This run uses the IHP SG13G2 PDK with a modified .lib file. The gates' delay, capacitance and power values were changed, so the results differ from those of the original IHP SG13G2. The other PDK files (.lef, .gds, wire RC) are unchanged.

[config.mk]
export PLATFORM = ihp-sg13g2
export DESIGN_NAME = pipe_ctrl
export DESIGN_NICKNAME = d
export VERILOG_FILES = /design/src/rtl/pipe_ctrl.sv
export SDC_FILE = /design/constraint.sdc
export NUM_CORES = 1
export LEC_CHECK = 0
export BUFFER_PORTS_ARGS = -buffer_cell sg13g2_buf_1
export CORE_MARGIN = 18
export CORE_UTILIZATION = 50
export CTS_BUF_LIST = sg13g2_buf_16
export CTS_CLUSTER_DIAMETER = 40
export DETAILED_ROUTE_END_ITERATION = 16
export LIB_FILES = /design/modified/sg13g2_stdcell_typ_1p20V_25C.lib
export PLACE_DENSITY = 0.83
export SKIP_LAST_GASP = 1
export SYNTH_ARGS = -nofsm -noshare
export SYNTH_HDL_FRONTEND = slang
export SYNTH_SLANG_ARGS = --single-unit
[constraint.sdc]
create_clock -name clk -period 2.6 [get_ports clk]
set_input_delay 0.26 -clock clk [delete_from_list [all_inputs] [get_ports clk]]
set_output_delay 0.26 -clock clk [all_outputs]
set_load 0.01 [all_outputs]
[src/rtl/pipe_ctrl.sv]
// Pipeline sequencing controller for the IF/ID/EX core: load-use scoreboard,
// jump/decode-error flush sequencing, PC redirect and stall-cycle counting.
module pipe_ctrl #(
    parameter int          SB_DEPTH  = 4,
    parameter int          LOAD_LAT  = 2,
    parameter int          FLUSH_CYC = 2,
    parameter logic [31:0] TRAP_VEC  = 32'h0000_0100
) (
    input  logic        clk,
    input  logic        rst,
    input  logic        id_valid_i,
    input  logic [31:0] id_pc_i,
    input  logic [4:0]  id_rs1_addr_i,
    input  logic        id_rs1_used_i,
    input  logic [4:0]  id_rs2_addr_i,
    input  logic        id_rs2_used_i,
    input  logic [4:0]  id_rd_addr_i,
    input  logic        id_is_load_i,
    input  logic        id_err_i,
    input  logic        ex_busy_i,
    input  logic        ex_jump_i,
    input  logic [31:0] ex_jump_addr_i,
    output logic        hold_o,
    output logic        bubble_o,
    output logic        flush_o,
    output logic        pc_set_o,
    output logic [31:0] pc_set_addr_o,
    output logic        trap_o,
    output logic [31:0] trap_pc_o,
    output logic [31:0] stall_cnt_o
);

    typedef enum logic [1:0] {RUN, FLUSH, TRAP} state_t;

    localparam logic [2:0] LAT_INIT  = 3'(LOAD_LAT);
    localparam logic [1:0] FCNT_INIT = 2'(FLUSH_CYC - 1);

    state_t              state;
    logic [1:0]          fcnt;
    logic [SB_DEPTH-1:0] sb_vld;
    logic [4:0]          sb_rd  [SB_DEPTH];
    logic [2:0]          sb_cnt [SB_DEPTH];

    logic                in_run;
    logic                raw_hit;
    logic                sb_full;
    logic                taken;
    logic [SB_DEPTH-1:0] sb_free;
    logic [SB_DEPTH-1:0] alloc_oh;
    logic                do_jump;
    logic                do_trap;
    logic                do_busy;
    logic                do_stall;
    logic                run_ok;
    logic                do_issue;
    logic                do_alloc;

    // Hazard lookup; an entry on its last count still blocks readers but is free for allocation
    always_comb begin
        raw_hit = 1'b0;
        sb_free = '0;
        for (int i = 0; i < SB_DEPTH; i++) begin
            if (sb_vld[i] && id_rs1_used_i && (id_rs1_addr_i != 5'd0) && (sb_rd[i] == id_rs1_addr_i))
                raw_hit = 1'b1;
            if (sb_vld[i] && id_rs2_used_i && (id_rs2_addr_i != 5'd0) && (sb_rd[i] == id_rs2_addr_i))
                raw_hit = 1'b1;
            sb_free[i] = !sb_vld[i] || (sb_cnt[i] == 3'd1);
        end
    end

    always_comb begin
        taken    = 1'b0;
        alloc_oh = '0;
        for (int i = 0; i < SB_DEPTH; i++) begin
            if (!taken && sb_free[i]) begin
                alloc_oh[i] = 1'b1;
                taken       = 1'b1;
            end
        end
    end

    assign sb_full  = ~|sb_free;
    assign in_run   = (state == RUN);

    // Priority chain: jump > trap > busy > scoreboard stall > issue
    assign do_jump  = !rst && ex_jump_i;
    assign do_trap  = !rst && !ex_jump_i && in_run && id_valid_i && id_err_i;
    assign do_busy  = !rst && !ex_jump_i && !do_trap && in_run && ex_busy_i;
    assign run_ok   = !rst && !ex_jump_i && in_run && !ex_busy_i && id_valid_i && !id_err_i;
    assign do_stall = run_ok && (raw_hit || (id_is_load_i && sb_full));
    assign do_issue = run_ok && !do_stall;
    assign do_alloc = do_issue && id_is_load_i && (id_rd_addr_i != 5'd0);

    assign hold_o        = do_busy || do_stall;
    assign bubble_o      = do_stall;
    assign flush_o       = !rst && (ex_jump_i || do_trap || !in_run);
    assign pc_set_o      = do_jump || do_trap;
    assign pc_set_addr_o = do_jump ? ex_jump_addr_i : (do_trap ? TRAP_VEC : 32'd0);
    assign trap_o        = do_trap;

    always_ff @(posedge clk) begin
        if (rst) begin
            state       <= RUN;
            fcnt        <= 2'd0;
            sb_vld      <= '0;
            trap_pc_o   <= 32'd0;
            stall_cnt_o <= 32'd0;
        end else begin
            if (hold_o)
                stall_cnt_o <= stall_cnt_o + 32'd1;
            if (do_trap)
                trap_pc_o <= id_pc_i;

            if (ex_jump_i) begin
                state <= FLUSH;
                fcnt  <= FCNT_INIT;
            end else if (do_trap) begin
                state <= TRAP;
                fcnt  <= FCNT_INIT;
            end else if (!in_run) begin
                if (fcnt == 2'd0)
                    state <= RUN;
                else
                    fcnt <= fcnt - 2'd1;
            end

            // Loads keep counting through busy and flush; a retiring slot may be refilled on the same edge
            for (int i = 0; i < SB_DEPTH; i++) begin
                if (do_alloc && alloc_oh[i]) begin
                    sb_vld[i] <= 1'b1;
                    sb_rd[i]  <= id_rd_addr_i;
                    sb_cnt[i] <= LAT_INIT;
                end else if (sb_vld[i]) begin
                    sb_cnt[i] <= sb_cnt[i] - 3'd1;
                    if (sb_cnt[i] == 3'd1)
                        sb_vld[i] <= 1'b0;
                end
            end
        end
    end

endmodule

[ihp-sg13g2_excerpts/config.mk]
# From ihp-sg13g2/config.mk (excerpt)
# A value set with ?= is a default, which the design's own settings replace.
export DONT_USE_CELLS += \
sg13g2_lgcp_1 \
sg13g2_sighold \
sg13g2_slgcp_1 \
sg13g2_dfrbp_2
export IO_PLACER_V ?= Metal2
export IO_PLACER_H ?= Metal3
export MIN_ROUTING_LAYER    ?= Metal2
export MAX_ROUTING_LAYER    ?= Metal5
[ihp-sg13g2_excerpts/tech.lef]
# From ihp-sg13g2/lef/sg13g2_tech.lef (excerpt)
LAYER Metal1
  TYPE ROUTING ;
  DIRECTION HORIZONTAL ;
  PITCH 0.42 ;
  WIDTH 0.16 ;
END Metal1
LAYER Metal2
  TYPE ROUTING ;
  DIRECTION VERTICAL ;
  PITCH 0.48 ;
  WIDTH 0.20 ;
END Metal2
LAYER Metal3
  TYPE ROUTING ;
  DIRECTION HORIZONTAL ;
  PITCH 0.42 ;
  WIDTH 0.20 ;
END Metal3
LAYER Metal4
  TYPE ROUTING ;
  DIRECTION VERTICAL ;
  PITCH 0.48 ;
  WIDTH 0.20 ;
END Metal4
LAYER Metal5
  TYPE ROUTING ;
  DIRECTION HORIZONTAL ;
  PITCH 0.42 ;
  WIDTH 0.20 ;
END Metal5
# From ihp-sg13g2/lef/sg13g2_stdcell.lef (excerpt)
SITE CoreSite
  CLASS CORE ;
  SIZE 0.48 BY 3.78 ;
END CoreSite
[ihp-sg13g2_excerpts/setRC.tcl]
# From ihp-sg13g2/setRC.tcl (excerpt)
# kohm/um and pF/um, for estimates until the routed wires are extracted.
set_layer_rc -layer Metal2 -resistance 2.53519E-03 -capacitance 1.69121E-04
set_layer_rc -layer Metal3 -resistance 1.54329E-03 -capacitance 1.82832E-04
set_layer_rc -layer Metal4 -resistance 6.31424E-04 -capacitance 1.66454E-04
set_layer_rc -layer Metal5 -resistance 6.84051E-04 -capacitance 8.57431E-05
set_wire_rc -signal -resistance 2.07259E-03 -capacitance 1.73072E-04
set_wire_rc -clock -resistance 2.48603E-03 -capacitance 1.44812E-04
[ihp-sg13g2_excerpts/modified/cells.lib]
/* Modified .lib (not the original IHP SG13G2 values) */
/* An excerpt, not the whole library; the values are the modified ones that the flow read. It holds,
   for a selection of cell families, the type with the most total area after synthesis (run 1). It
   also covers part of the worst setup path after layout (run 1). Some of that path's arcs have
   their delay table, with only the index points near the path's slews and loads. The other tables
   are samples, cut to their first index points. Everything else is left out. */
/* /design/modified/sg13g2_stdcell_typ_1p20V_25C.lib (modified) */
library (sg13g2_stdcell_typ_1p20V_25C) {
  delay_model : table_lookup;
  capacitive_load_unit (1,pf);
  leakage_power_unit : "1pW";
  time_unit : "1ns";
  voltage_unit : "1V";
  nom_voltage : 1.2;
  power_lut_template (POWER_7x7ds1) {
    variable_1 : input_transition_time;
    variable_2 : total_output_net_capacitance;
  }
  lu_table_template (TIMING_DELAY_7x7ds1) {
    variable_1 : input_net_transition;
    variable_2 : total_output_net_capacitance;
  }
  power_lut_template (passive_POWER_7x1ds1) {
    variable_1 : input_transition_time;
  }
  cell (sg13g2_a21oi_1) {
    area : 9.072;
    cell_leakage_power : 105.319;
    pin (Y) {
      direction : "output";
      function : "!((A1*A2)+B1)";
      timing () {
        related_pin : "A1";
        timing_sense : negative_unate;
        timing_type : combinational;
        cell_rise (TIMING_DELAY_7x7ds1) {
          index_1 ("0.0186, 0.0966, 0.174");
          index_2 ("0.001, 0.0234");
          values ( \
            "0.0379973, 0.144749", \
            "0.0588447, 0.171041", \
            "0.0702566, 0.193146" \
          );
        }
      }
    }
    pin (A1) {
      direction : "input";
      capacitance : 0.00253169;
    }
    pin (A2) {
      direction : "input";
      capacitance : 0.00256157;
    }
    pin (B1) {
      direction : "input";
      capacitance : 0.00241776;
    }
  }
  cell (sg13g2_and2_1) {
    area : 9.072;
    cell_leakage_power : 133.482;
    pin (X) {
      direction : "output";
      function : "(A*B)";
      timing () {
        related_pin : "A";
        timing_sense : positive_unate;
        timing_type : combinational;
        cell_rise (TIMING_DELAY_7x7ds1) {
          index_1 ("0.0186, 0.0966, 0.174");
          index_2 ("0.001, 0.0234, 0.039");
          values ( \
            "0.0861867, 0.175607, 0.232421", \
            "0.128033, 0.218719, 0.275434", \
            "0.155494, 0.247254, 0.304262" \
          );
        }
      }
    }
    pin (A) {
      direction : "input";
      capacitance : 0.00211032;
    }
    pin (B) {
      direction : "input";
      capacitance : 0.00210498;
    }
  }
  cell (sg13g2_buf_1) {
    area : 7.2576;
    cell_leakage_power : 168.785;
    pin (X) {
      direction : "output";
      function : "A";
      timing () {
        related_pin : "A";
        timing_sense : positive_unate;
        timing_type : combinational;
        cell_rise (TIMING_DELAY_7x7ds1) {
          index_1 ("0.0186, 0.0966, 0.174, 0.3294, 0.6408");
          index_2 ("0.001, 0.0234, 0.039");
          values ( \
            "0.0596411, 0.138378, 0.190669", \
            "0.0995692, 0.179074, 0.23145", \
            "0.124546, 0.204935, 0.257212", \
            "0.15949, 0.243245, 0.295423", \
            "0.206467, 0.29881, 0.35054" \
          );
        }
      }
    }
    pin (A) {
      direction : "input";
      capacitance : 0.00208232;
    }
  }
  cell (sg13g2_dfrbpq_1) {
    area : 48.9888;
    cell_leakage_power : 530.937;
    pin (Q) {
      direction : "output";
      function : "IQ";
      timing () {
        related_pin : "CLK";
        timing_sense : non_unate;
        timing_type : rising_edge;
        cell_fall (TIMING_DELAY_7x7ds1) {
          index_1 ("0.0186, 0.0966, 0.174");
          index_2 ("0.001, 0.0234, 0.039");
          values ( \
            "0.143485, 0.19448, 0.22667", \
            "0.178461, 0.229573, 0.261891", \
            "0.201975, 0.25306, 0.285342" \
          );
        }
      }
    }
    pin (CLK) {
      direction : "input";
      capacitance : 0.00296356;
      internal_power () {
        rise_power (passive_POWER_7x1ds1) {
          index_1 ("0.0186, 0.0966");
          values ( \
            "0.00883744, 0.0085284" \
          );
        }
      }
    }
    pin (D) {
      direction : "input";
      capacitance : 0.00151899;
    }
    pin (RESET_B) {
      direction : "input";
      capacitance : 0.00544273;
    }
    ff (IQ,IQN) {
      clear : "RESET_B'";
      clocked_on : "CLK";
      next_state : "D";
    }
  }
  cell (sg13g2_inv_1) {
    area : 5.4432;
    cell_leakage_power : 48.5125;
    pin (Y) {
      direction : "output";
      function : "!(A)";
      timing () {
        related_pin : "A";
        timing_sense : negative_unate;
        timing_type : combinational;
        cell_rise (TIMING_DELAY_7x7ds1) {
          index_1 ("0.0186, 0.0966, 0.174");
          index_2 ("0.001, 0.0234");
          values ( \
            "0.0255002, 0.105272", \
            "0.0493934, 0.15795", \
            "0.0613295, 0.199677" \
          );
        }
      }
    }
    pin (A) {
      direction : "input";
      capacitance : 0.00321154;
    }
  }
  cell (sg13g2_mux2_1) {
    area : 18.144;
    cell_leakage_power : 381.825;
    pin (X) {
      direction : "output";
      function : "(!S*A0)+(S*A1)";
      timing () {
        related_pin : "A0";
        timing_sense : positive_unate;
        timing_type : combinational;
        cell_rise (TIMING_DELAY_7x7ds1) {
          index_1 ("0.0186, 0.0966");
          index_2 ("0.001, 0.0234, 0.039");
          values ( \
            "0.0948702, 0.179673, 0.232977", \
            "0.137516, 0.222718, 0.276138" \
          );
        }
      }
      internal_power () {
        related_pin : "S";
        rise_power (POWER_7x7ds1) {
          index_1 ("0.0186, 0.0966");
          index_2 ("0.001, 0.0234");
          values ( \
            "0.00880447, 0.00917365", \
            "0.00871587, 0.00906633" \
          );
        }
      }
    }
    pin (A0) {
      direction : "input";
      capacitance : 0.00280836;
    }
    pin (A1) {
      direction : "input";
      capacitance : 0.00291346;
    }
    pin (S) {
      direction : "input";
      capacitance : 0.00510081;
    }
  }
  cell (sg13g2_nand2_1) {
    area : 7.2576;
    cell_leakage_power : 98.3072;
    pin (Y) {
      direction : "output";
      function : "!(A*B)";
      internal_power () {
        related_pin : "B";
        rise_power (POWER_7x7ds1) {
          index_1 ("0.0186, 0.0966, 0.174");
          index_2 ("0.001, 0.0234, 0.039");
          values ( \
            "0.00128516, 0.00138236, 0.0013661", \
            "0.00118465, 0.00129268, 0.0012961", \
            "0.0012613, 0.00125205, 0.0012765" \
          );
        }
      }
    }
    pin (A) {
      direction : "input";
      capacitance : 0.00337654;
    }
    pin (B) {
      direction : "input";
      capacitance : 0.0034844;
    }
  }
  cell (sg13g2_nand4_1) {
    area : 10.8864;
    pin (Y) {
      direction : "output";
      function : "!(A*B*C*D)";
      timing () {
        related_pin : "C";
        timing_sense : negative_unate;
        timing_type : combinational;
        cell_fall (TIMING_DELAY_7x7ds1) {
          index_1 ("0.0966, 0.174, 0.3294, 0.6408");
          index_2 ("0.001, 0.0234");
          values ( \
            "0.0723396, 0.1981", \
            "0.0847065, 0.216087", \
            "0.102974, 0.248394", \
            "0.127542, 0.303469" \
          );
        }
      }
    }
    pin (A) {
      direction : "input";
      capacitance : 0.00335911;
    }
    pin (B) {
      direction : "input";
      capacitance : 0.0035221;
    }
    pin (C) {
      direction : "input";
      capacitance : 0.00354401;
    }
    pin (D) {
      direction : "input";
      capacitance : 0.00350923;
    }
  }
  cell (sg13g2_nor2_1) {
    area : 7.2576;
    cell_leakage_power : 72.1434;
    pin (Y) {
      direction : "output";
      function : "!(A+B)";
      timing () {
        related_pin : "A";
        timing_sense : negative_unate;
        timing_type : combinational;
        cell_rise (TIMING_DELAY_7x7ds1) {
          index_1 ("0.0186, 0.0966, 0.174");
          index_2 ("0.001, 0.0234, 0.039");
          values ( \
            "0.0444648, 0.183292, 0.278458", \
            "0.0695472, 0.216282, 0.311768", \
            "0.0831761, 0.245068, 0.341772" \
          );
        }
      }
    }
    pin (A) {
      direction : "input";
      capacitance : 0.00297987;
    }
    pin (B) {
      direction : "input";
      capacitance : 0.00286068;
    }
  }
  cell (sg13g2_o21ai_1) {
    area : 9.072;
    cell_leakage_power : 148.169;
    pin (Y) {
      direction : "output";
      function : "!((A1+A2)*B1)";
      timing () {
        related_pin : "A1";
        timing_sense : negative_unate;
        timing_type : combinational;
        cell_rise (TIMING_DELAY_7x7ds1) {
          index_1 ("0.0186, 0.0966");
          index_2 ("0.001, 0.0234");
          values ( \
            "0.0581521, 0.194555", \
            "0.082953, 0.222748" \
          );
        }
      }
    }
    pin (A1) {
      direction : "input";
      capacitance : 0.00310183;
    }
    pin (A2) {
      direction : "input";
      capacitance : 0.00307335;
    }
    pin (B1) {
      direction : "input";
      capacitance : 0.00295286;
    }
  }
  cell (sg13g2_or3_1) {
    area : 12.7008;
    cell_leakage_power : 145.088;
    pin (X) {
      direction : "output";
      function : "(A+B+C)";
      timing () {
        related_pin : "A";
        timing_sense : positive_unate;
        timing_type : combinational;
        cell_rise (TIMING_DELAY_7x7ds1) {
          index_1 ("0.0186, 0.0966");
          index_2 ("0.001, 0.0234, 0.039");
          values ( \
            "0.0490629, 0.10047, 0.133689", \
            "0.0801359, 0.131843, 0.165032" \
          );
        }
      }
    }
    pin (A) {
      direction : "input";
      capacitance : 0.00243858;
    }
    pin (B) {
      direction : "input";
      capacitance : 0.00237597;
    }
    pin (C) {
      direction : "input";
      capacitance : 0.0022589;
    }
  }
  cell (sg13g2_tiehi) {
    area : 7.2576;
    cell_leakage_power : 42.9689;
    pin (L_HI) {
      direction : "output";
      function : "1";
    }
  }
  cell (sg13g2_xor2_1) {
    area : 14.5152;
    cell_leakage_power : 223.629;
    pin (X) {
      direction : "output";
      function : "(A^B)";
      timing () {
        related_pin : "A";
        timing_sense : non_unate;
        timing_type : combinational;
        cell_rise (TIMING_DELAY_7x7ds1) {
          index_1 ("0.0186, 0.0966, 0.174");
          index_2 ("0.001, 0.0234, 0.039");
          values ( \
            "0.0452192, 0.146814, 0.216395", \
            "0.0672515, 0.172301, 0.242109", \
            "0.0807345, 0.193755, 0.264148" \
          );
        }
      }
    }
    pin (A) {
      direction : "input";
      capacitance : 0.00517074;
    }
    pin (B) {
      direction : "input";
      capacitance : 0.00462205;
    }
  }
}
# results with the modified .lib
== After elaboration in Yosys (flattened, before gate mapping) ==
Memory sizes are Yosys's and may differ from the RTL's.
Index checks and enable logic that the tools add are counted.
Word-level totals
  register bits: 72
  memory bits (writable): 32
  input port bits: 88
  output and inout bits: 101
  memories: 2
Operators by class
  add/subtract/negate cells: 6
  eq/ne operators: 15
  mux-type cells: 77
  bitwise logic cells: 6
  reductions and logical operators: 89
Memories
  sb_rd: words 4, width 5, rd ports 4, clocked after Yosys merged registers in 0, write ports 1, RTL line 41  | logic [4:0] sb_rd [SB_DEPTH];
  sb_cnt: words 4, width 3, rd ports 4, clocked after Yosys merged registers in 0, write ports 4, RTL line 42  | logic [2:0] sb_cnt [SB_DEPTH];
Operators with widths (number)
  1-bit two-way mux: 62
  1-bit logical AND: 48
  5-bit equality test: 8
  32-bit by 1-bit adder with 32-bit output, second input constant: 1
  32-bit two-way mux: 1
  1-bit zero test: 15
  5-bit two-way mux: 3
  5-bit nonzero test: 3
  5-bit OR reduction: 3
  3-bit by 1-bit equality test with 1-bit output, second input constant: 4
  2-bit two-way mux: 6
  3-bit two-way mux: 4
  3-bit by 1-bit subtractor with 3-bit output, second input constant: 4
  1-bit logical OR: 9
  9-bit two-way mux: 1
  2-bit AND reduction: 4
  2-bit zero test: 2
  1-bit OR: 4
  4-bit OR reduction: 1
  3-bit by 2-bit inequality test with 1-bit output, second input constant: 1
  3-bit inequality test, second input constant: 1
  3-bit nonzero test: 1
  3-bit OR reduction: 1
  2-bit by 1-bit inequality test with 1-bit output, second input constant: 1
  4 further kinds: 5

== Longest topological paths before layout ==
Gate-level depths: netlist (run 1).
  depth in word-level cells: 25
  gate-level depth with buffers: 12
  depth with buffers taken out: 9

== Worst setup path before layout (run 1) ==
OpenSTA, ideal clock, no wires.
  path type: register to register
  start point: reg stall_cnt_o[1]
  end point: reg stall_cnt_o[28]
  data arrival time: 1.628 ns
  data required time: 2.484 ns
  path slack: 0.857 ns
  stages on the path, launching flop included: 12
  cell sequence: dfrbpq_1 -> and4_1 -> buf_2 -> and3_1 -> buf_8 -> and3_2 -> nand2b_2 -> o21ai_1 -> nor2_2 -> buf_8 -> nor3_2 -> mux2_1
Between the ends
  cells in the longest elaborated chain, start to end: 1
RTL lines
  from (decl): RTL line 30  | output logic [31:0] stall_cnt_o
  from (signal assigned): RTL line 110  | stall_cnt_o <= stall_cnt_o + 32'd1;
  32-bit by 1-bit adder with 32-bit output: RTL line 110
Every way passes these cells.
A chain may end at the register's enable or synchronous reset.

== Worst setup path after layout (run 1) ==
  start point: reg state[0]
  end point: out trap_o
Between the ends
  cells in the longest elaborated chain, start to end: 4
RTL lines
  from (decl): RTL line 38  | state_t state;
  from (signal assigned): RTL line 103  | state <= RUN;
  from (signal assigned): RTL line 115  | state <= FLUSH;
  from (signal assigned): RTL line 118  | state <= TRAP;
  2-bit zero test: RTL line 83  | assign in_run = (state == RUN);
  1-bit logical AND (3 in series): RTL line 87  | assign do_trap = !rst && !ex_jump_i && in_run && id_valid_i && id_err_i;
  to (decl): RTL line 28  | output logic trap_o,
Every way passes these cells.

== Cells and area after synthesis (run 1), for the excerpt's cell types ==
Instances and area
  dfrbpq_1: number 104, area 5094.8 um2
  mux2_1: number 34, area 616.9 um2
  nand2_1: number 75, area 544.3 um2
  a21oi_1: number 57, area 517.1 um2
  xor2_1: number 33, area 479.0 um2
  and2_1: number 38, area 344.7 um2
  o21ai_1: number 30, area 272.2 um2
  buf_1: number 37, area 268.5 um2
  nor2_1: number 31, area 225.0 um2
  or3_1: number 11, area 139.7 um2
  inv_1: number 25, area 136.1 um2
  nand4_1: number 3, area 32.7 um2
  tiehi: number 1, area 7.3 um2
  other types (22): number 137, area 1578.3 um2
  total: number 616, area 10256.6 um2

== Slew, load and delay along the final worst setup path (run 1) ==
With extracted wires. A load is pins plus wire; the timer also models wire resistance, so a delay can differ from the table's value at that load.
Start of the path
  path type: register to output
  launch clock arrival: 0.2502 ns
Arcs
  dfrbpq_1: pins CLK->Q, transitions rise->fall, wire delay to the input 0.0000 ns, slew at the input 0.0309 ns, load capacitance 0.0123 pF, cell delay 0.1746 ns, output arrival 0.4248 ns
  nor2_1: pins A->Y, transitions fall->rise, wire delay to the input 0.0002 ns, slew at the input 0.0428 ns, load capacitance 0.0206 pF, cell delay 0.1755 ns, output arrival 0.6005 ns
  nand4_1: pins C->Y, transitions rise->fall, wire delay to the input 0.0002 ns, slew at the input 0.1948 ns, load capacitance 0.0085 pF, cell delay 0.1316 ns, output arrival 0.7324 ns
  inv_1: pins A->Y, transitions fall->rise, wire delay to the input 0.0000 ns, slew at the input 0.0940 ns, load capacitance 0.0110 pF, cell delay 0.0964 ns, output arrival 0.8288 ns
  buf_1: pins A->X, transitions rise->rise, wire delay to the input 0.0001 ns, slew at the input 0.0793 ns, load capacitance 0.0382 pF, cell delay 0.2192 ns, output arrival 1.0482 ns
  buf_1: pins A->X, transitions rise->rise, wire delay to the input 0.0004 ns, slew at the input 0.1929 ns, load capacitance 0.0342 pF, cell delay 0.2455 ns, output arrival 1.2940 ns
  buf_1: pins A->X, transitions rise->rise, wire delay to the input 0.0002 ns, slew at the input 0.1745 ns, load capacitance 0.0306 pF, cell delay 0.2289 ns, output arrival 1.5231 ns
  buf_1: pins A->X, transitions rise->rise, wire delay to the input 0.0004 ns, slew at the input 0.1571 ns, load capacitance 0.0157 pF, cell delay 0.1716 ns, output arrival 1.6950 ns
End of the path
  data arrival time: 1.6952 ns
  data required time: 2.3400 ns
  path slack: 0.6448 ns

# results with the modified .lib
==> reports/results.txt, run 1 <==
detailed-routed wire length on Metal3: 9860 um
final setup fails: 0
worst-path cell with the longest stage delay: sg13g2_buf_1
number of antenna violations at the first check in global routing: 0
path type of the worst setup path: flip-flop to output pin
post-detailed-route DRC marker count: 0
part of the total power dissipated in the clock network: 35.1%
final weighted congestion in routability-driven placement: 0.633
main combinational cell family by area after synthesis: simple AND/OR/NAND/NOR gates
power share of the combinational group: 6.3%
violations in the final reports: fanout limit
sort of element at the end of the critical path: output pin
Clk Tree Root Cell: sg13g2_buf_16
maximum level of the CTS H-tree: 4
unrepaired setup endpoints after global routing: false
Routed Metal2 length: 10700 um
residual overflow from global routing: 0
worst setup slack after layout: 645 ps
upper clock frequency limit: 511 MHz
simple-gate share of the synthesized area: 23.1%
number of top-level pins: 189
P_sw: 0.614 mW
number of iterations in the first detailed-routing pass: 4
global-route wire length before repair: 32300 um
largest fanout of any net on the critical path: 8
shortest clock period the worst path allows after layout: 1960 ps
fraction of the mapped netlist area in compound gates: 8.70%
average cell area after synthesis: 16.7 um^2
number of buffers inserted during clock tree synthesis: 17
Ys Warns: 1
fraction of layout cells with a size suffix above 1: 2.71%
Die Outline Area: 0.0321 mm^2
total length of routed Metal4 wires: 270 um
sequential cell fraction of total power: 58.6%
count of input and output buffers: 188
worst path arrival time: 1700 ps
# hold bufs at CTS: 0
final clock period utilization by the worst path: 75.2%
Syn Std Cell Area: 0.0103 mm^2
number of buffers and inverters on the critical path: 5
initial core utilization: 51.4%
most used flip-flop cell after synthesis: sg13g2_dfrbpq_1
number of register bits inferred by synthesis: 104
vias in the first global route: 4950
delay contributed by the slowest stage of the critical path: 250 ps
total vias in the final route: 4684
net count of the finished layout: 1004
CTS Buffer Depth: 2
Place WS: 418 ps
Yosys cell types: 35
Worst Max-Slew Pin Slew: 516 ps
cell internal power dissipation: 2.49 mW
count of clock tree sinks: 104
total of cells resized after clock tree synthesis: 0
number of core rows: 37
relative slew slack: 79.4%
post-synthesis share of cell area spent on xor and xnor gates: 7.36%
number of vias per cell: 5.08
clock latency reported for the late side of the worst-skew pair: 260 ps
family with the most delay on the worst path: buffers and inverters
static power due to leakage: 445 nW
worst vdd ir: 3.39 mV
cell-by-cell listing of the critical path: nor2_1 -> nand4_1 -> inv_1 -> buf_1 -> buf_1 -> buf_1 -> buf_1
number of inserted diodes: 0
worst path required time: 2340 ps
final HPWL from detailed placement: 17000 um
worst hold margin: 158 ps
number of max-fanout violations in the final report: 1
TritonCTS clock tree: built
power density of the placed cells: 238 mW/mm^2
maximum capacitance violations: 0
Chip Height: 179 um
number of fill cells in the layout: 982
number of DRC markers after the initial detailed-route iteration: 171
horizontal extent of the die: 179 um
area grow syn2layout: 27.3%
remaining antenna violation count after routing: 0
sum of internal, switching and leakage power: 3.10 mW
inserted tap cell count: 0
post-CTS setup buffer count: 0
part of the Yosys area used for sequential elements: 49.7%
Setup Skew: 10.6 ps
final count of hold timing violations: 0
GRT Resource Usage Total: 8.81%
Net Sw Frac: 19.8%
portion of synthesized cell area occupied by the leading cell type: 49.7%
final core area utilization: 65.5%
clock slew at reported path FFs: 30 ps
type of the worst min-delay path: primary input to flip-flop
outcome: complete, but fails checks
Core Box Area: 0.0199 mm^2
cell count after synthesis: 616
CP Launch Type: flip-flop
share of cell area taken by muxes after synthesis: 6.01%
total wire length: 20900 um
routed wirelength normalized by instance count: 22.6 um
aggregate negative setup slack: 0 ps
Yosys top cell by area: sg13g2_dfrbpq_1
count of final max-slew check failures: 0
cell types occupying the most area after synthesis: sg13g2_dfrbpq_1 50%, sg13g2_mux2_1 6.0%, sg13g2_nand2_1 5.3%
most frequent CP cell: sg13g2_buf_1
pin count of the biggest net entering global routing: 17
## state kept, by name, indices dropped and copies added, names as in the netlist
signal,cells
sb_rd,20
stall_cnt_o,32
sb_vld,4
fcnt,2
trap_pc_o,32
sb_cnt,12
state,2
## layout make-up
cell class | instances | area [um^2] | area share (%)
clock buffer | 17 | 771 | 5.91
multi-input combinational | 440 | 4630 | 35.5
timing repair buffer | 224 | 1630 | 12.5
tie | 104 | 755 | 5.78
clock inverter | 8 | 43.5 | 0.334
inverter | 25 | 136 | 1.04
sequential | 104 | 5090 | 39.0
## power groups by stage
stage,logic [mW],registers (mW),clock network (mW)
3_5_place_dp,0.192,1.83,0
6_report,0.196,1.82,1.09
5_1_grt,0.224,1.82,1.17
2_1_floorplan,0.127,1.83,0
4_1_cts,0.194,1.82,1.12
3_3_place_gp,0.188,1.83,0
## cells by family after synthesis
family	count (synthesis)
AND/OR/NAND/NOR	258
flip-flops	104
AO/OA/AOI/OAI	96
multiplexers	34
XOR/XNOR	52
buffers and inverters	71
other	1
## synth_stat cells, drive strengths merged (4+ instances only)
cell type,number
a21oi,57
nand3b,7
mux2,34
nor2,33
or3,11
nor3,12
and4,4
dfrbpq,104
nand3,9
nor4,15
o21ai,30
nor2b,22
xor2,33
nand2b,10
a22oi,6
xnor2,19
and2,38
inv,25
and3,12
buf,46
nand2,76
## per-layer routing
layer	track usage, %	up-vias	part of all wire (%)
Metal5	0	-	0
Metal4	0	0	1.3
Metal3	14.8	62	47
Metal2	21.1	1991	51
Metal1	-	2631	-
## tightest hold or removal path: stages
cell            delay (ps)
sg13g2_buf_1            60
sg13g2_nand2_1          20
sg13g2_a21oi_1          40
## placed cells by master (no fill, tap or decap), drive strengths merged
cell type / count
buf: 241
dfrbpq: 104
tiehi: 104
nand2: 76
a21oi: 57
and2: 38
mux2: 34
inv: 33
xor2: 33
nor2: 33
o21ai: 30
nor2b: 22
xnor2: 19
nor4: 15
and3: 12
nor3: 12
or3: 11
nand2b: 10
nand3: 9
nand3b: 7
a22oi: 6
and4: 4
or4: 3
or2: 3
a21o: 3
nand4: 3
## worst paths after layout
kind                                                     end  slack (ps)                         from  cells after the start
worst min register to register     trap_pc_o[1]$_SDFFE_PP0P_         260    trap_pc_o[1]$_SDFFE_PP0P_                      2
worst max register to register  stall_cnt_o[29]$_SDFFE_PP0P_         670  stall_cnt_o[1]$_SDFFE_PP0P_                      8
worst max-delay path                                  trap_o         640        state[0]$_SDFFE_PP0P_                      7
worst min-delay path              trap_pc_o[28]$_SDFFE_PP0P_         160                  id_pc_i[28]                      3
## stage by stage
stage	cells	cell area [um^2]
finish	922	13100
global route	922	13100
CTS	922	13100
detailed placement	897	12200
global placement	897	12200
floorplan	719	11000
(Power assumes the default switching activity.)
==> run 2: changes to the inputs <==
--- a/config.mk
+++ b/config.mk
@@ -7,12 +7,12 @@
 export LEC_CHECK = 0
 export BUFFER_PORTS_ARGS = -buffer_cell sg13g2_buf_1
 export CORE_MARGIN = 18
-export CORE_UTILIZATION = 50
+export CORE_UTILIZATION = 48
 export CTS_BUF_LIST = sg13g2_buf_16
 export CTS_CLUSTER_DIAMETER = 40
 export DETAILED_ROUTE_END_ITERATION = 16
 export LIB_FILES = /design/modified/sg13g2_stdcell_typ_1p20V_25C.lib
-export PLACE_DENSITY = 0.83
+export PLACE_DENSITY = 0.84
 export SKIP_LAST_GASP = 1
 export SYNTH_ARGS = -nofsm -noshare
 export SYNTH_HDL_FRONTEND = slang
==> constraint.sdc (replaced) <==
create_clock -name clk -period 1.55 [get_ports clk]
set_input_delay 0.155 -clock clk [delete_from_list [all_inputs] [get_ports clk]]
set_output_delay 0.155 -clock clk [all_outputs]
set_load 0.01 [all_outputs]
# results with the modified .lib
==> reports/results.txt, run 2 (synthesized netlist as in run 1, its figures left out) <==
routed wirelength normalized by instance count: 22.2 um
# hold bufs at CTS: 0
type of the worst min-delay path: primary input to flip-flop
unrepaired setup endpoints after global routing: true
clock slew at reported path FFs: 30 ps
number of buffers inserted during clock tree synthesis: 17
number of inserted diodes: 0
setup slack on the worst flop-to-flop path: -60 ps
upper clock frequency limit: 622 MHz
violations in the final reports: fanout limit, setup timing
GRT Resource Usage Total: 8.66%
reg2reg path depth: 9
delay contributed by the slowest stage of the critical path: 230 ps
CTS Buffer Depth: 2
number of buffers and inverters on the critical path: 1
worst hold path depth: 3
path type of the worst setup path: flip-flop to flip-flop
Place WS: -130 ps
shortest clock period the worst path allows after layout: 1610 ps
sum of internal, switching and leakage power: 5.26 mW
worst vdd ir: 6.45 mV
number of DRC markers after the initial detailed-route iteration: 307
number of placed instances with taps included: 951
Worst Max-Slew Pin Slew: 248 ps
relative slew slack: 90.1%
number of top-level pins: 189
hold_sp: id_pc_i[16]
worst path arrival time: 1750 ps
total length of routed Metal4 wires: 385 um
most frequent CP cell: sg13g2_and4_1
maximum capacitance violations: 0
Routed Metal2 length: 12300 um
count of final max-slew check failures: 0
capture endpoint of the worst hold path: trap_pc_o[16]$_SDFFE_PP0P_
final HPWL from detailed placement: 17900 um
residual overflow from global routing: 0
total wire length: 22100 um
inserted tap cell count: 0
remaining antenna violation count after routing: 0
number of iterations in the first detailed-routing pass: 4
vias in the first global route: 5204
startpoint of the most critical register-to-register path: stall_cnt_o[9]$_SDFFE_PP0P_
power density of the placed cells: 379 mW/mm^2
cell-by-cell listing of the critical path: and4_1 -> and4_1 -> and3_2 -> nand2b_2 -> o21ai_1 -> buf_1 -> nor2_2 -> nor3_2 -> mux2_1
worst-path cell with the longest stage delay: sg13g2_and4_1
horizontal extent of the die: 182 um
final clock period utilization by the worst path: 104%
final weighted congestion in routability-driven placement: 0.629
global-route wire length before repair: 33300 um
Largest regs: stall_cnt_o (32), trap_pc_o (32), sb_rd (20)
sort of element at the end of the critical path: flip-flop
CP Launch Type: flip-flop
Die Outline Area: 0.0332 mm^2
Clk Tree Root Cell: sg13g2_buf_16
TritonCTS clock tree: built
final setup fails: 15
fin cells: 998
count of clock tree sinks: 104
count of input and output buffers: 188
pin count of the biggest net entering global routing: 17
Setup Skew: 7.45 ps
net count of the finished layout: 1073
maximum level of the CTS H-tree: 4
total vias in the final route: 4997
number of fill cells in the layout: 1065
outcome: complete, but fails checks
Core Box Area: 0.0210 mm^2
Reg2Reg Capture Point: stall_cnt_o[29]$_SDFFE_PP0P_
fraction of layout cells with a size suffix above 1: 8.32%
number of max-fanout violations in the final report: 1
Chip Height: 182 um
clock latency reported for the late side of the worst-skew pair: 260 ps
detailed-routed wire length on Metal3: 9420 um
most used cells in the layout excluding fill and tap cells: 271 x sg13g2_buf_1, 104 x sg13g2_tiehi, 85 x sg13g2_dfrbpq_1
commonest non-fill, non-tap cell in the layout: sg13g2_buf_1
initial core utilization: 48.9%
largest fanout of any net on the critical path: 4
worst setup slack after layout: -56.5 ps
final count of hold timing violations: 0
post-detailed-route DRC marker count: 0
worst path required time: 1690 ps
number of antenna violations at the first check in global routing: 0
static power due to leakage: 465 nW
number of vias per cell: 5.01
area grow syn2layout: 35.4%
number of core rows: 38
family with the most delay on the worst path: simple AND/OR/NAND/NOR gates
-- run 2: worst register-to-register path: cells and delay by family (launching register included) --
family                 cells  stage delay, ps
AO/OA/AOI/OAI              1             120
buffers and inverters      1             130
flip-flops                 1             170
multiplexers               1             210
AND/OR/NAND/NOR            6             870
-- run 2: layout make-up --
cell class	count	area, um^2	area share (%)
clock buffers	17	771	5.55
clock inverters	15	81.6	0.588
inverters	25	136	0.980
multi-input cells	440	4750	34.2
flip-flops and latches	104	5130	36.9
tie cells	104	755	5.43
repair buffers	293	2260	16.3
-- run 2: worst max-delay path by stage --
| stage | from | end | slack [ps] | depth (start not counted) |
|---|---|---|---|---|
| after floorplan | stall_cnt_o[0]$_SDFFE_PP0P_ | stall_cnt_o[28]$_SDFFE_PP0P_ | -160 | 11 |
| after global placement | ex_jump_i | sb_rd[1][0]$_DFFE_PP_ | -90 | 8 |
| after detailed placement | ex_jump_i | sb_rd[1][3]$_DFFE_PP_ | -130 | 8 |
| after CTS | stall_cnt_o[6]$_SDFFE_PP0P_ | stall_cnt_o[30]$_SDFFE_PP0P_ | -50 | 10 |
| after global routing | stall_cnt_o[9]$_SDFFE_PP0P_ | stall_cnt_o[29]$_SDFFE_PP0P_ | -120 | 9 |
| final | stall_cnt_o[9]$_SDFFE_PP0P_ | stall_cnt_o[29]$_SDFFE_PP0P_ | -60 | 9 |
-- run 2: power by group --
| part | internal (mW) | switching [mW] | total, mW |
|---|---|---|---|
| combinational | 0.143 | 0.218 | 0.361 |
| clock | 1.06 | 0.788 | 1.85 |
| sequential | 3.00 | 0.0491 | 3.05 |
-- run 2: repair_timing --
action | 4_1_cts | 5_1_grt
pin swaps | 10 | 27
setup buffers | 1 | 14
setup endpoints to repair | 33 | 54
gates resized for setup | 16 | 38
-- run 2: through the flow --
stage	util (%)	hold slack, ps	setup TNS (ps)	area [um^2]
global placement	60.6	245	-1540	12700
CTS	65.1	29.3	-166	13700
finish	66.3	52.2	-380	13900
detailed placement	60.6	249	-2740	12700
global route	66.3	28.7	-2950	13900
floorplan	-	214	-667	11000
-- run 2: metal layers --
layer	global-route usage, %	vias up	share of wire, %
Metal1	-	2784	-
Metal2	21.9	2158	56
Metal3	13.5	55	43
Metal4	0.298	0	1.7
Metal5	0	-	0
